<file path="config.mk">
export PLATFORM = asap7
export DESIGN_NAME = array_allocator
export DESIGN_NICKNAME = d
export VERILOG_FILES = /design/src/rtl/array_allocator_pkg.sv /design/src/rtl/array_allocator_arbiter.sv /design/src/rtl/array_allocator.sv
export SDC_FILE = /design/constraint.sdc
export NUM_CORES = 1
export LEC_CHECK = 0
export ABC_CLOCK_PERIOD_IN_PS = 507
export BUFFER_PORTS_ARGS = -buffer_cell BUFx2_ASAP7_75t_R
export CELL_PAD_IN_SITES_DETAIL_PLACEMENT = 1
export CELL_PAD_IN_SITES_GLOBAL_PLACEMENT = 1
export CORE_MARGIN = 1.2
export CORE_UTILIZATION = 32
export CORNER = TC
export DETAILED_ROUTE_END_ITERATION = 8
export GPL_TIMING_DRIVEN = 0
export PLACE_DENSITY = 0.63
export SLEW_MARGIN = 20
export SYNTH_ARGS = -nofsm -noshare
export SYNTH_HDL_FRONTEND = slang
export SYNTH_SLANG_ARGS = --single-unit
export TNS_END_PERCENT = 20
</file>
<file path="constraint.sdc">
# times in ps, capacitances in fF
create_clock -name clock -period 507 [get_ports clock]
set_clock_uncertainty 10 [all_clocks]
set_input_delay 25.35 -clock clock [delete_from_list [all_inputs] [get_ports clock]]
set_output_delay 25.35 -clock clock [all_outputs]
set_load 5 [all_outputs]
</file>
<file path="src/rtl/array_allocator_pkg.sv">
// Shared types and constants for the array allocator / free-list manager.
// Optional live-bitmap checking is enabled by defining ARRAY_ALLOCATOR_CHECK_EN.
package array_allocator_pkg;

    localparam int unsigned IndexWidth = 12;

    typedef logic [IndexWidth-1:0] index_t;

    typedef enum logic [1:0] {
        StIdle,
        StExec,
        StResp
    } state_e;

    localparam logic OP_ALLOC = 1'b0;
    localparam logic OP_FREE  = 1'b1;

endpackage

</file>
<file path="src/rtl/array_allocator_arbiter.sv">
// Two-way round-robin arbiter; the priority pointer only moves when a grant is issued.
module array_allocator_arbiter (
    input  logic       clock,
    input  logic       reset,
    input  logic [1:0] req_valid,
    input  logic       enable,
    output logic [1:0] grant,
    output logic       grant_idx
);

    logic prio_q;

    always_comb begin
        grant     = 2'b00;
        grant_idx = 1'b0;
        if (enable) begin
            if (req_valid == 2'b11) begin
                grant_idx = prio_q;
            end else begin
                grant_idx = req_valid[1];
            end
            if (|req_valid) begin
                grant = grant_idx ? 2'b10 : 2'b01;
            end
        end
    end

    always_ff @(posedge clock or posedge reset) begin
        if (reset) begin
            prio_q <= 1'b0;
        end else if (|grant) begin
            prio_q <= ~grant_idx;
        end
    end

endmodule

</file>
<file path="src/rtl/array_allocator.sv">
// Array allocator: LIFO reuse of freed arrays, then fresh indices, shared by two requesters.
// Defining ARRAY_ALLOCATOR_CHECK_EN adds a live bitmap that rejects frees of non-live arrays.
module array_allocator
    import array_allocator_pkg::*;
#(
    parameter int unsigned NArrays            = 4,
    parameter int unsigned MemoryElementWidth = IndexWidth
) (
    input  logic                          clock,
    input  logic                          reset,
    input  logic [1:0]                    req_valid,
    input  logic [1:0]                    req_free,
    input  logic [MemoryElementWidth-1:0] req_array0,
    input  logic [MemoryElementWidth-1:0] req_array1,
    output logic [1:0]                    req_ready,
    output logic [1:0]                    resp_valid,
    output logic                          resp_ok,
    output logic [MemoryElementWidth-1:0] resp_array,
    output logic                          size_clear,
    output logic [MemoryElementWidth-1:0] size_index,
    output logic [MemoryElementWidth-1:0] allocs,
    output logic [MemoryElementWidth-1:0] free_count
);

    localparam int unsigned PtrW = (NArrays > 1) ? $clog2(NArrays) : 1;
    localparam logic [MemoryElementWidth-1:0] Limit = MemoryElementWidth'(NArrays);
    localparam logic [MemoryElementWidth-1:0] One   = MemoryElementWidth'(1);

    state_e                        state_q, state_d;
    logic                          op_q;
    logic                          who_q;
    logic [MemoryElementWidth-1:0] arr_q;
    logic                          ok_q, ok_d;
    logic [MemoryElementWidth-1:0] res_q, res_d;
    logic [MemoryElementWidth-1:0] allocs_q, allocs_d;
    logic [MemoryElementWidth-1:0] fc_q, fc_d;
    logic [MemoryElementWidth-1:0] freed [NArrays];
    logic                          push;
    logic [PtrW-1:0]               top_ptr;
    logic [PtrW-1:0]               push_ptr;
    logic                          live_ok;
    logic [1:0]                    grant;
    logic                          grant_idx;
    logic                          arb_enable;

    // Gated by reset so req_ready is already 0 while reset is held.
    assign arb_enable = (state_q == StIdle) && !reset;

    array_allocator_arbiter u_arbiter (
        .clock     (clock),
        .reset     (reset),
        .req_valid (req_valid),
        .enable    (arb_enable),
        .grant     (grant),
        .grant_idx (grant_idx)
    );

    assign top_ptr  = fc_q[PtrW-1:0] - PtrW'(1);
    assign push_ptr = fc_q[PtrW-1:0];

`ifdef ARRAY_ALLOCATOR_CHECK_EN
    logic [NArrays-1:0] live_q, live_d;

    assign live_ok = live_q[arr_q[PtrW-1:0]];

    always_ff @(posedge clock or posedge reset) begin
        if (reset) begin
            live_q <= '0;
        end else begin
            live_q <= live_d;
        end
    end
`else
    assign live_ok = 1'b1;
`endif

    always_comb begin
        state_d  = state_q;
        ok_d     = ok_q;
        res_d    = res_q;
        allocs_d = allocs_q;
        fc_d     = fc_q;
        push     = 1'b0;
`ifdef ARRAY_ALLOCATOR_CHECK_EN
        live_d   = live_q;
`endif
        unique case (state_q)
            StIdle: begin
                if (|grant) begin
                    state_d = StExec;
                end
            end
            StExec: begin
                state_d = StResp;
                ok_d    = 1'b0;
                res_d   = '0;
                if (op_q == OP_ALLOC) begin
                    if (fc_q != '0) begin
                        ok_d  = 1'b1;
                        res_d = freed[top_ptr];
                        fc_d  = fc_q - One;
                    end else if (allocs_q < Limit) begin
                        ok_d     = 1'b1;
                        res_d    = allocs_q;
                        allocs_d = allocs_q + One;
                    end
`ifdef ARRAY_ALLOCATOR_CHECK_EN
                    if (ok_d) begin
                        live_d[res_d[PtrW-1:0]] = 1'b1;
                    end
`endif
                end else if ((arr_q < Limit) && (fc_q != Limit) && live_ok) begin
                    ok_d = 1'b1;
                    push = 1'b1;
                    fc_d = fc_q + One;
`ifdef ARRAY_ALLOCATOR_CHECK_EN
                    live_d[arr_q[PtrW-1:0]] = 1'b0;
`endif
                end
            end
            StResp: begin
                state_d = StIdle;
            end
            default: begin
                state_d = StIdle;
            end
        endcase
    end

    always_ff @(posedge clock or posedge reset) begin
        if (reset) begin
            state_q  <= StIdle;
            op_q     <= OP_ALLOC;
            who_q    <= 1'b0;
            arr_q    <= '0;
            ok_q     <= 1'b0;
            res_q    <= '0;
            allocs_q <= '0;
            fc_q     <= '0;
        end else begin
            state_q  <= state_d;
            ok_q     <= ok_d;
            res_q    <= res_d;
            allocs_q <= allocs_d;
            fc_q     <= fc_d;
            if (|grant) begin
                op_q  <= req_free[grant_idx];
                who_q <= grant_idx;
                arr_q <= grant_idx ? req_array1 : req_array0;
            end
        end
    end

    // Stack contents are don't-care after reset, so no reset branch here.
    always_ff @(posedge clock) begin
        if (push) begin
            freed[push_ptr] <= arr_q;
        end
    end

    assign req_ready  = grant;
    assign resp_valid = (state_q == StResp) ? {who_q, ~who_q} : 2'b00;
    assign resp_ok    = (state_q == StResp) && ok_q;
    assign resp_array = resp_ok ? res_q : '0;
    assign size_clear = resp_ok && (op_q == OP_ALLOC);
    assign size_index = size_clear ? res_q : '0;
    assign allocs     = allocs_q;
    assign free_count = fc_q;

endmodule

</file>
### After elaboration in Yosys (flattened, before gate mapping)

Memories as Yosys holds them, arrays and structs flattened.
Index checks and enable logic that the tools add are counted.

* memories kept: 1
* bits in writable memories: 48
* flip-flop bits (word level): 54
* output and inout bits: 54

Memories
* freed: words 4, width 12, rd ports 1, clocked after memory_dff 0, wr ports 1, RTL line array_allocator.sv:37 `logic [MemoryElementWidth-1:0] freed [NArrays];`

* bitwise operators: 4
* $lt $le $gt $ge: 3
* mux-type cells: 28
* add/subtract/negate cells: 4
* reduce and logical (&&, ||, !) cells: 12
* equal/unequal tests: 6

Operator list (number)
* 2-to-1 mux 12 bit: 9
* adder 12 x 1 -> 12 bit, second input constant: 2
* less-than comparator 12 x 3 -> 1 bit, second input constant: 2
* 2-to-1 mux 1 bit: 13
* != test 12 x 3 -> 1 bit, second input constant: 1
* nonzero test 12 bit: 1
* subtractor 12 x 1 -> 12 bit, second input constant: 1
* 2-to-1 mux 2 bit: 5
* == test 2 bit, second input constant: 2
* logical AND 1 bit: 4
* != test 2 x 1 -> 1 bit, second input constant: 2
* NOT 1 bit: 4
* one-hot mux 2 bit (2 select lines): 1
* AND reduction 4 bit: 1
* OR reduction 2 bit: 2
* AND reduction 3 bit: 1
* == test 2 x 1 -> 1 bit, second input constant: 1
* logical NOT 2 bit: 1
* less-than comparator 1 x 2 -> 1 bit, second input constant: 1
* nonzero test 2 bit: 1
* subtractor 2 x 1 -> 2 bit, second input constant: 1
* logical NOT 1 bit: 1

### Depth between registers and ports, before layout

Gate-level depths: netlist (run 1).

* depth after elaboration: 9
* gate-level depth with buffers: 9
* mapped depth without buffers: 8

### By module

A second synthesis (run 1) with hierarchy kept.

* cell total of the unflattened synthesis: 518
* area total of the unflattened synthesis: 72.769 um^2

Modules (own cells, without submodules)
* array_allocator: instances 1, area each 71.588 um^2, cells each 507
* array_allocator_arbiter: instances 1, area each 1.181 um^2, cells each 11

### Worst setup path before layout (run 1)

No wires, ideal clock.

* kind: input-to-reg
* start: input port reset
* end: register arr_q[0]
* arrival time: 380.8 ps
* library setup time: 18.8 ps
* stages: 6
* setup slack: 97.4 ps
* cell sequence: INVx1 AND3x1 OA211x2 BUFx2 AO221x1 OA21x2

* cells in the longest elaborated chain, start to end: 4
* elaborated cells on any way between the ends: 6
* classes of those cells: mux (3); reduce/logical (3)

Ends and longest elaborated chain
* start, declared: RTL line array_allocator.sv:10 `input logic reset,`
* logical NOT 1 bit (no source line)
* logical AND 1 bit: RTL line array_allocator.sv:47 `assign arb_enable = (state_q == StIdle) && !reset;`
* 2-to-1 mux 2 bit: RTL line array_allocator_arbiter.sv:16 `if (enable) begin`
* via req_ready[0]: RTL line array_allocator.sv:15 `output logic [1:0] req_ready,`
* OR reduction 2 bit: RTL line array_allocator.sv:146 `if (|grant) begin`
* end signal, assigned: RTL line array_allocator.sv:149 `arr_q <= grant_idx ? req_array1 : req_array0;`
* end, declared: RTL line array_allocator.sv:32 `logic [MemoryElementWidth-1:0] arr_q;`

The timed path passes the listed nets, and every way through them passes these cells.
A chain may end at the register's enable or synchronous reset.

### Worst setup path in the final report (run 1)

* start: register op_q
* end: register fc_q[10] (netlist: free_count[10])

* cells in the longest elaborated chain, start to end: 2
* elaborated cells on any way between the ends: 4
* classes of those cells: eq/ne (1); mux (1); reduce/logical (2)

Ends and longest elaborated chain
* start, declared: RTL line array_allocator.sv:30 `logic op_q;`
* start signal, assigned: RTL line array_allocator.sv:147 `op_q <= req_free[grant_idx];`
* != test 2 x 1 -> 1 bit (no source line) or nonzero test 2 bit (tied branches)
* AND reduction 3 bit (no source line)
* end signal, assigned: RTL line array_allocator.sv:139 `fc_q <= '0;`
* end signal, assigned: RTL line array_allocator.sv:145 `fc_q <= fc_d;`
* end, declared: RTL line array_allocator.sv:36 `logic [MemoryElementWidth-1:0] fc_q, fc_d;`

Several ways; a longest one is shown, not always the timed one.

==> results of run 1 <==
[sequential cells by signal, indices dropped and copies added (netlist names)]
register / cells
arr_q: 12
who_q: 1
op_q: 1
state_q: 2
ok_q: 1
u_arbiter.prio_q: 1
allocs: 12
free_count: 12
res_q: 12
freed: 48
[worst max path at each step]
stage	depth (start not counted)	slack (ps)	endpoint	startpoint
6_report	9	108	free_count[10]$_DFFE_PP0P_	op_q$_DFFE_PP0P_
5_1_grt	6	91	size_index[6]	state_q[0]$_DFFE_PP0P_
4_1_cts	6	105	size_index[6]	state_q[0]$_DFFE_PP0P_
3_5_place_dp	9	114	free_count[10]$_DFFE_PP0P_	op_q$_DFFE_PP0P_
3_3_place_gp	8	7	arr_q[1]$_DFFE_PP0P_	reset
2_1_floorplan	6	97	arr_q[0]$_DFFE_PP0P_	reset
[stage by stage]
stage / utilization / hold slack [ps] / total power, mW / instance area (sq um)
after detailed placement: 0.381 / 26.3 / 0.782 / 84.6
after global routing: 0.410 / 9.09 / 0.970 / 91.0
after floorplan: - / 26.0 / 0.703 / 74.7
after CTS: 0.409 / 1.31 / 0.937 / 90.9
after global placement: 0.378 / 42.5 / 0.776 / 83.9
final: 0.410 / 12.5 / 0.931 / 91.0
[kinds of logic after synthesis]
| group | after synthesis | share of synthesized area |
|---|---|---|
| fa+ha+maj | 1 | 0.00282 |
| other cells | 1 | 0.000605 |
| flops | 102 | 0.476 |
| xor+xnor | 15 | 0.0345 |
| buf+inv | 93 | 0.0770 |
| simple gates | 186 | 0.246 |
| compound gates | 107 | 0.162 |
[final cells by class]
class,instances,share of cell area
Clock inverter,7,0.0157
Buffer,36,0.0336
Timing Repair Buffer,141,0.118
Tie cell,54,0.0260
Inverter,57,0.0277
Clock buffer,9,0.0101
Tap cell,110,0.0352
Sequential cell,102,0.379
Multi-Input combinational cell,309,0.355
[per-layer routing]
metal | GRT usage | up-vias | routed length, microns | part of all wire
M6 | 0 | 0 | 0 | 0
M3 | 0.127 | 191 | 733 | 0.48
M1 | - | 2006 | - | -
M5 | 0.0206 | 0 | 55 | 0.036
M7 | 0 | - | 0 | 0
M4 | 0.0156 | 52 | 86 | 0.056
M2 | 0.149 | 2752 | 662 | 0.43
[cells in the final DEF (no fill, tap or decap), types with 9 or more instances in the layout]
| cell type | instances |
|---|---|
| AO221x1 | 13 |
| TIEHIx1 | 54 |
| OAI22x1 | 11 |
| AO21x1 | 32 |
| BUFx4 | 9 |
| AND4x1 | 9 |
| OR2x2 | 12 |
| INVx1 | 55 |
| OR3x1 | 9 |
| DFFHQNx1 | 48 |
| NAND2x1 | 16 |
| DFFASRHQNx1 | 54 |
| BUFx2 | 165 |
| XNOR2x2 | 9 |
| AND2x2 | 25 |
| NOR2x1 | 83 |
| OA21x2 | 41 |
| AND3x1 | 9 |
[critical path, cell delays in order, from the launching register on]
cell and delay (ps):
DFFASRHQNx1 75, INVx1 20, BUFx2 39, FAx1 56, INVx1 33, OR4x1 46, OR5x1 48, INVx1 10
OA21x2 22, XNOR2x2 22
[power breakdown]
part | switching (mW) | leakage [nW] | internal [mW]
clock | 0.0945 | 2.23 | 0.0436
combinational | 0.243 | 50.6 | 0.208
sequential | 0.0484 | 19.1 | 0.293
total | 0.386 | 72.0 | 0.545
==> flow_summary_export.csv, run 1 <==
group,metric,value,unit
drt,drc,0,
drt,vias_per_cell,6.06,
timing,fmax,2510,MHz
clock_network,clk_pin_slew,34,ps
min_path,hold_depth,4,
worst_setup_path,r2r_end,"free_count[10]$_DFFE_PP0P_",
worst_setup_path,reg2reg_slack,108,ps
die,die_h,17.4,microns
drt,ant_nets,0,
layout,final_cells,825,
min_path,whs_endpoint,"who_q$_DFFE_PP0P_",
logic_synthesis,postSynthCellCount,505,
timing,worst_slew_pin_slew,93.4,ps
worst_setup_path,arrival,441,ps
layout,drive_gt1_frac,0.411,
layout,diodes,0,
layout,fin_nets,741,
run,cap_violations,0,
timing,hold_viol,0,
timing,finalCritPeriodShare,0.786,
placement,port_buffers,83,
logic_synthesis,syn_area_per_cell,0.143,sq um
worst_setup_path,ff2ff_path_depth,9,
min_path,hp-start,"req_valid[0]",
drt,num_vias,5001,
worst_setup_path,crit_path_max_fanout,10,
logic_synthesis,synthArstFlopShare,0.529,
timing,timing.setup.tns,0,ps
logic_synthesis,ys.flop_type,"DFFASRHQNx1",
worst_setup_path,startpoint_type,"flip-flop",
worst_setup_path,required,550,ps
logic_synthesis,netlist.area_leader.share,0.283,
logic_synthesis,ys_seq_elements,102,
die,fp-row-count,55,
die,core-area,222,sq um
timing,drv_slew,0,
logic_synthesis,synthTopCellsByArea,"DFFASRHQNx1 (28%), DFFHQNx1 (19%), NOR2x1 (10%), OA21x2 (5.8%), AO21x1 (3.9%)",
clock_network,cts-buffers-inserted,9,
worst_setup_path,r2r-start,"op_q$_DFFE_PP0P_",
layout,syn_to_final_growth,25.8,%
clock_network,cts_buffer_depth,2,
logic_synthesis,yosys-top-cells-count,"NOR2x1 (83), INVx1 (56), DFFASRHQNx1 (54), DFFHQNx1 (48), OA21x2 (41)",
timing,rsz0062_at_grt,"no",
power_and_ir_drop,power_per_cell_area,10200,nW/um^2
die,start_util,0.326,
drt,routed_wl,1540,microns
layout,multi_input_area,32.3,sq um
placement,placed_cells,753,
clock_network,clock_latency,69,ps
die,pin_count,84,
drt,wl_per_cell,1.86,microns
worst_setup_path,worstSetupPathType,"reg -> reg",
die,die_x,17.4,microns
layout,seq_area,34.5,sq um
grt,grt_max_degree,26,
placement,dp_slack,114,ps
placement,gp_congestion,0.530,
status,status,"finished, final reports clean",
logic_synthesis,yosysMostFrequentCell,"NOR2x1",
timing,setup-violations-final,0,
layout,fillers,1380,
clock_network,cts-root-buf,"BUFx4",
timing,max_slew_margin,0.708,
clock_network,cts_tree,"built",
timing,worst_slack,108,ps
power_and_ir_drop,peakVddDrop,0.00248,V
logic_synthesis,synth_area_leader_cell,"DFFASRHQNx1",
drt,dr.pass1.iters,5,
placement,hpwl,1160,microns
clock_network,htree_levels,3,
grt,grt_pass1_wl,2540,microns
grt,grt.total_usage,0.0640,
worst_setup_path,endpoint_kind,"flip-flop",
clock_network,cts_resized,0,
grt,grt.overflow.total,0,
clock_network,clock_sinks,102,
clock_network,cts_hold_buf,55,
die,die_area,304,sq um
clock_network,cts_setup_buffers,0,
logic_synthesis,ys_types,36,
drt,drtIter0Drc,88,
min_path,hp-class,"in -> reg",
power_and_ir_drop,leakage,72.0,nW
timing,finalCriticalPeriod,399,ps
logic_synthesis,synthesis.area,72.3,sq um
logic_synthesis,ys_seq_area_frac,0.476,
logic_synthesis,yosys_warnings,1,
grt,grt_pass1_vias,5075,
Note: power is estimated with default switching activity, not from simulation.
==> inputs of run 2 (changes only) <==
ABC_CLOCK_PERIOD_IN_PS = 410   (was 507)
clock period = 410 ps   (was 507 ps; I/O delays follow)
==> flow_summary_export.csv, run 2 (synthesis results as in run 1) <==
group,metric,value,unit
layout,final_cell_mix,"BUFx2 (165), NOR2x1 (83), INVx1 (55)",
worst_setup_path,crit_buf_inv,4,
die,die_area,304,sq um
worst_setup_path,r2r-start,"op_q$_DFFE_PP0P_",
drt,drtIter0Drc,92,
timing,finalCriticalPeriod,394,ps
worst_setup_path,worstSetupPathType,"reg -> reg",
die,die_x,17.4,microns
worst_setup_path,arrival,436,ps
grt,grt.overflow.total,0,
die,core-area,222,sq um
power_and_ir_drop,seqPwrFrac,0.364,
power_and_ir_drop,comb_power_share,0.488,
clock_network,cts_tree,"built",
power_and_ir_drop,p_sw,0.479,mW
min_path,hp-start,"req_valid[0]",
worst_setup_path,r2r_end,"free_count[10]$_DFFE_PP0P_",
worst_setup_path,ff2ff_path_depth,9,
layout,mostFrequentLayoutCell,"BUFx2",
clock_network,clock_latency,69,ps
layout,fillers,1379,
placement,hpwl,1160,microns
drt,dr_wl_m3,737,microns
timing,drv_slew,0,
worst_setup_path,crit_path_max_fanout,10,
drt,routed_wl,1540,microns
grt,grt_pass1_vias,5075,
worst_setup_path,cp_slowest_cell,"DFFASRHQNx1",
worst_setup_path,path_cells,"INVx1, BUFx2, FAx1, INVx1, OR4x1, OR5x1, INVx1, OA21x2, XNOR2x2",
power_and_ir_drop,peakVddDrop,0.00305,V
power_and_ir_drop,power.total,1.16,mW
grt,grt.total_usage,0.0640,
layout,largest_reg_flops,48,
die,start_util,0.326,
clock_network,htree_levels,3,
timing,fmax,2540,MHz
worst_setup_path,critPathMostFrequentCell,"INVx1",
grt,grt_pass1_wl,2540,microns
layout,drive_gt1_frac,0.414,
clock_network,clk_pin_slew,34,ps
power_and_ir_drop,leakage,72.2,nW
drt,wl_m2,660,microns
die,pin_count,84,
power_and_ir_drop,clock_power_share,0.147,
die,fp-row-count,55,
clock_network,cts-buffers-inserted,9,
worst_setup_path,startpoint_type,"flip-flop",
clock_network,cts_buffer_depth,2,
timing,worst_slack,16.4,ps
timing,hold_viol,0,
timing,worst_slew_pin_slew,82.9,ps
layout,regMostFlops,"freed",
timing,rsz0062_at_grt,"no",
drt,vias_per_cell,6.07,
drt,num_vias,5018,
worst_setup_path,reg2reg_slack,16,ps
timing,holdWs,7.99,ps
run,cap_violations,0,
layout,diodes,0,
min_path,whs_endpoint,"who_q$_DFFE_PP0P_",
layout,syn_to_final_growth,26.1,%
timing,setup-violations-final,0,
min_path,hold_depth,4,
placement,dp_slack,17.0,ps
power_and_ir_drop,p_sw_frac,0.414,
worst_setup_path,cp.depth,9,
placement,gp_congestion,0.530,
placement,port_buffers,83,
power_and_ir_drop,p_int,0.679,mW
drt,wl_per_cell,1.86,microns
worst_setup_path,cp_top_family,"buffers and inverters",
timing,max_slew_margin,0.741,
die,die_h,17.4,microns
min_path,hp-class,"in -> reg",
drt,dr.pass1.iters,5,
drt,dr_wl_m4,86,microns
power_and_ir_drop,power_per_cell_area,12700,nW/um^2
drt,ant_nets,0,
worst_setup_path,critPathMaxStageDelay,75,ps
clock_network,clock_sinks,102,
timing,finalCritPeriodShare,0.960,
worst_setup_path,endpoint_kind,"flip-flop",
layout,fin_nets,743,
drt,drc,0,
clock_network,cts-root-buf,"BUFx4",
grt,grt_max_degree,26,
status,status,"finished, final reports clean",
worst_setup_path,required,453,ps
==> run 2: cell count changes in the layout (fill, tap and decap cells not counted) <==
cell	previous run	this run
BUFx3	7	9
OR3x1	9	8
OR3x2	1	2
==> run 2: final cells by class <==
cell class / count / area, sq um / share of cell area
sequential: 102 / 34.5 / 0.378
tie: 54 / 2.36 / 0.0259
inverter: 57 / 2.52 / 0.0277
timing repair buffer: 143 / 10.9 / 0.120
tap: 110 / 3.21 / 0.0352
clock inverter: 7 / 1.43 / 0.0157
multi-input combinational: 309 / 32.3 / 0.354
buffer: 36 / 3.06 / 0.0336
clock buffer: 9 / 0.919 / 0.0101
==> run 2: routing by layer <==
metal	track usage	vias up	share of wire
M5	0.0206	0	0.036
M4	0.0156	54	0.056
M1	-	2010	-
M6	0	0	0
M2	0.149	2761	0.43
M3	0.127	193	0.48
M7	0	-	0
==> run 2: what timing repair did <==
item                                    4_1_cts  5_1_grt
setup buffers                                 0        2
hold buffers                                 56        0
resized for setup                             0        1
endpoints found under the hold margin        67        0
endpoints found under the setup margin        0        4
==> run 2: worst max path at each step <==
stage / start / to / slack, ps
floorplan: reset / arr_q[0]$_DFFE_PP0P_ / 5
global placement: reset / arr_q[1]$_DFFE_PP0P_ / -85
detailed placement: op_q$_DFFE_PP0P_ / free_count[10]$_DFFE_PP0P_ / 17
CTS: op_q$_DFFE_PP0P_ / free_count[10]$_DFFE_PP0P_ / 10
global route: op_q$_DFFE_PP0P_ / free_count[10]$_DFFE_PP0P_ / 3
finish: op_q$_DFFE_PP0P_ / free_count[10]$_DFFE_PP0P_ / 16
==> run 2: through the flow <==
| step | instance area [sq um] | TNS [ps] | util | std cells |
|---|---|---|---|---|
| finish | 91.2 | 0 | 0.411 | 827 |
| global route | 91.2 | 0 | 0.411 | 827 |
| CTS | 91.0 | 0 | 0.410 | 825 |
| detailed placement | 84.6 | 0 | 0.381 | 753 |
| global placement | 83.9 | -1281 | 0.378 | 751 |
| floorplan | 74.7 | 0 | - | 558 |
==> run 2: power by group through the flow <==
stage / logic [mW] / clock network (mW) / registers (mW)
after global placement: 0.527 / 0 / 0.433
final: 0.565 / 0.171 / 0.422
after detailed placement: 0.533 / 0 / 0.434
after CTS: 0.562 / 0.174 / 0.423
after floorplan: 0.445 / 0 / 0.425
after global routing: 0.596 / 0.183 / 0.427
==> run 2: tightest hold or removal path, stage by stage <==
cell and delay, ps:
BUFx2 15, OA211x2 25, BUFx2 30, OAI21x1 12
==> inputs of run 3 (changes only) <==
CORE_UTILIZATION = 35   (was 32)
PLACE_DENSITY = 0.67   (was 0.63)
==> flow_summary_export.csv, run 3 (synthesis results as in run 1) <==
group,metric,value,unit
die,start_util,0.360,
layout,final_cell_mix,"BUFx2 (166), NOR2x1 (83), INVx1 (55)",
drt,drtIter0Drc,76,
die,die_x,16.8,microns
grt,grt_pass1_wl,2490,microns
timing,finalCritPeriodShare,0.954,
timing,drv_slew,0,
power_and_ir_drop,power.total,1.18,mW
drt,wl_m2,642,microns
drt,vias_per_cell,6.09,
die,fp-row-count,52,
die,die_area,281,sq um
grt,grt_pass1_vias,4959,
grt,grt.total_usage,0.0678,
worst_setup_path,worstSetupPathType,"reg -> out",
timing,worst_slew_pin_slew,82.8,ps
drt,routed_wl,1520,microns
power_and_ir_drop,power_per_cell_area,12900,nW/um^2
layout,largest_reg_flops,48,
timing,worst_slack,18.8,ps
placement,dp_slack,20.4,ps
worst_setup_path,endpoint_kind,"output pin",
timing,hold_viol,0,
clock_network,cts-root-buf,"BUFx4",
drt,wl_per_cell,1.85,microns
drt,ant_nets,0,
worst_setup_path,required,380,ps
grt,grt.overflow.total,0,
clock_network,clk_pin_slew,32,ps
layout,drive_gt1_frac,0.413,
drt,dr_wl_m3,726,microns
layout,fillers,1330,
min_path,hp-class,"in -> reg",
timing,timing.setup.tns,0,ps
timing,holdWs,7.48,ps
clock_network,cts_buffer_depth,2,
timing,max_slew_margin,0.741,
clock_network,clock_latency,68,ps
run,cap_violations,0,
placement,port_buffers,83,
drt,dr_wl_m4,97,microns
drt,drc,0,
layout,fin_nets,743,
layout,diodes,0,
status,status,"finished, final reports clean",
clock_network,clock_sinks,102,
placement,gp_congestion,0.529,
power_and_ir_drop,peakVddDrop,0.00363,V
timing,finalCriticalPeriod,391,ps
die,core-area,201,sq um
die,die_h,16.8,microns
timing,fmax,2560,MHz
layout,regMostFlops,"freed",
layout,syn_to_final_growth,25.8,%
drt,num_vias,4997,
layout,mostFrequentLayoutCell,"BUFx2",
clock_network,htree_levels,3,
worst_setup_path,crit_path_max_fanout,10,
clock_network,cts-buffers-inserted,9,
worst_setup_path,arrival,361,ps
clock_network,cts_tree,"built",
drt,dr.pass1.iters,4,
grt,grt_max_degree,23,
placement,hpwl,1150,microns
timing,rsz0062_at_grt,"no",
worst_setup_path,startpoint_type,"flip-flop",
die,pin_count,84,
timing,setup-violations-final,0,
power_and_ir_drop,leakage,72.4,nW
run 3: cell types whose count changed in the layout (fill, tap and decap cells not counted), sizes merged:
| cell | previous run | this run |
|---|---|---|
| BUF | 188 | 191 |
| CKINVDC | 3 | 2 |
| INV | 61 | 59 |
run 3: routing by layer:
layer | vias to the layer above | GRT usage
M1 | 2008 | -
M2 | 2722 | 0.156
M3 | 213 | 0.134
M4 | 52 | 0.0187
M5 | 2 | 0.0224
M6 | 0 | 0
M7 | - | 0
run 3: power by group:
group	switching [mW]	internal [mW]	total, mW	leakage, nW
clock	0.108	0.0843	0.192	2.81
combinational	0.302	0.262	0.564	50.5
sequential	0.0596	0.362	0.422	19.1
total	0.470	0.709	1.18	72.4
run 3: per-stage QoR:
stage	cells	util	instance area, sq um
2_1_floorplan	558	-	74.7
3_3_place_gp	745	0.417	83.7
3_5_place_dp	747	0.419	84.2
4_1_cts	819	0.452	90.8
5_1_grt	821	0.453	91.0
6_report	821	0.453	91.0
run 3: timing repair:
item / 4_1_cts / 5_1_grt
endpoints found under the setup margin: 0 / 1
setup buffers: 0 / 2
hold buffers: 56 / 0
endpoints found under the hold margin: 35 / 0
resized for setup: 0 / 0
run 3: final cells by class:
cell class	count	area (sq um)	area share
Tie cell	54	2.36	0.0259
Buffer	36	3.06	0.0336
Multi-Input combinational cell	309	32.3	0.354
Timing Repair Buffer	143	10.8	0.118
Clock buffer	12	1.63	0.0179
Tap cell	104	3.03	0.0333
Clock inverter	4	0.904	0.00993
Sequential cell	102	34.5	0.379
Inverter	57	2.52	0.0277
run 3: final timing paths:
check                                       start  slack [ps]  depth (start not counted)                         end
min in group asynchronous                   reset          10                          6   free_count[9]$_DFFE_PP0P_
min                                  req_valid[0]           7                          4           who_q$_DFFE_PP0P_
min reg2reg                 freed[3][7]$_DFFE_PP_          43                          1       freed[3][7]$_DFFE_PP_
max in group asynchronous                   reset         328                          6   free_count[0]$_DFFE_PP0P_
max                        state_q[0]$_DFFE_PP0P_          19                          6               size_index[5]
max reg2reg                      op_q$_DFFE_PP0P_          19                          9  free_count[10]$_DFFE_PP0P_
run 3: worst max-delay path: stages (launching register included):
cell         delay, ps
DFFASRHQNx1         76
INVx1               31
OR3x1               53
OR2x2               41
BUFx2               41
NOR2x1              16
BUFx2               30
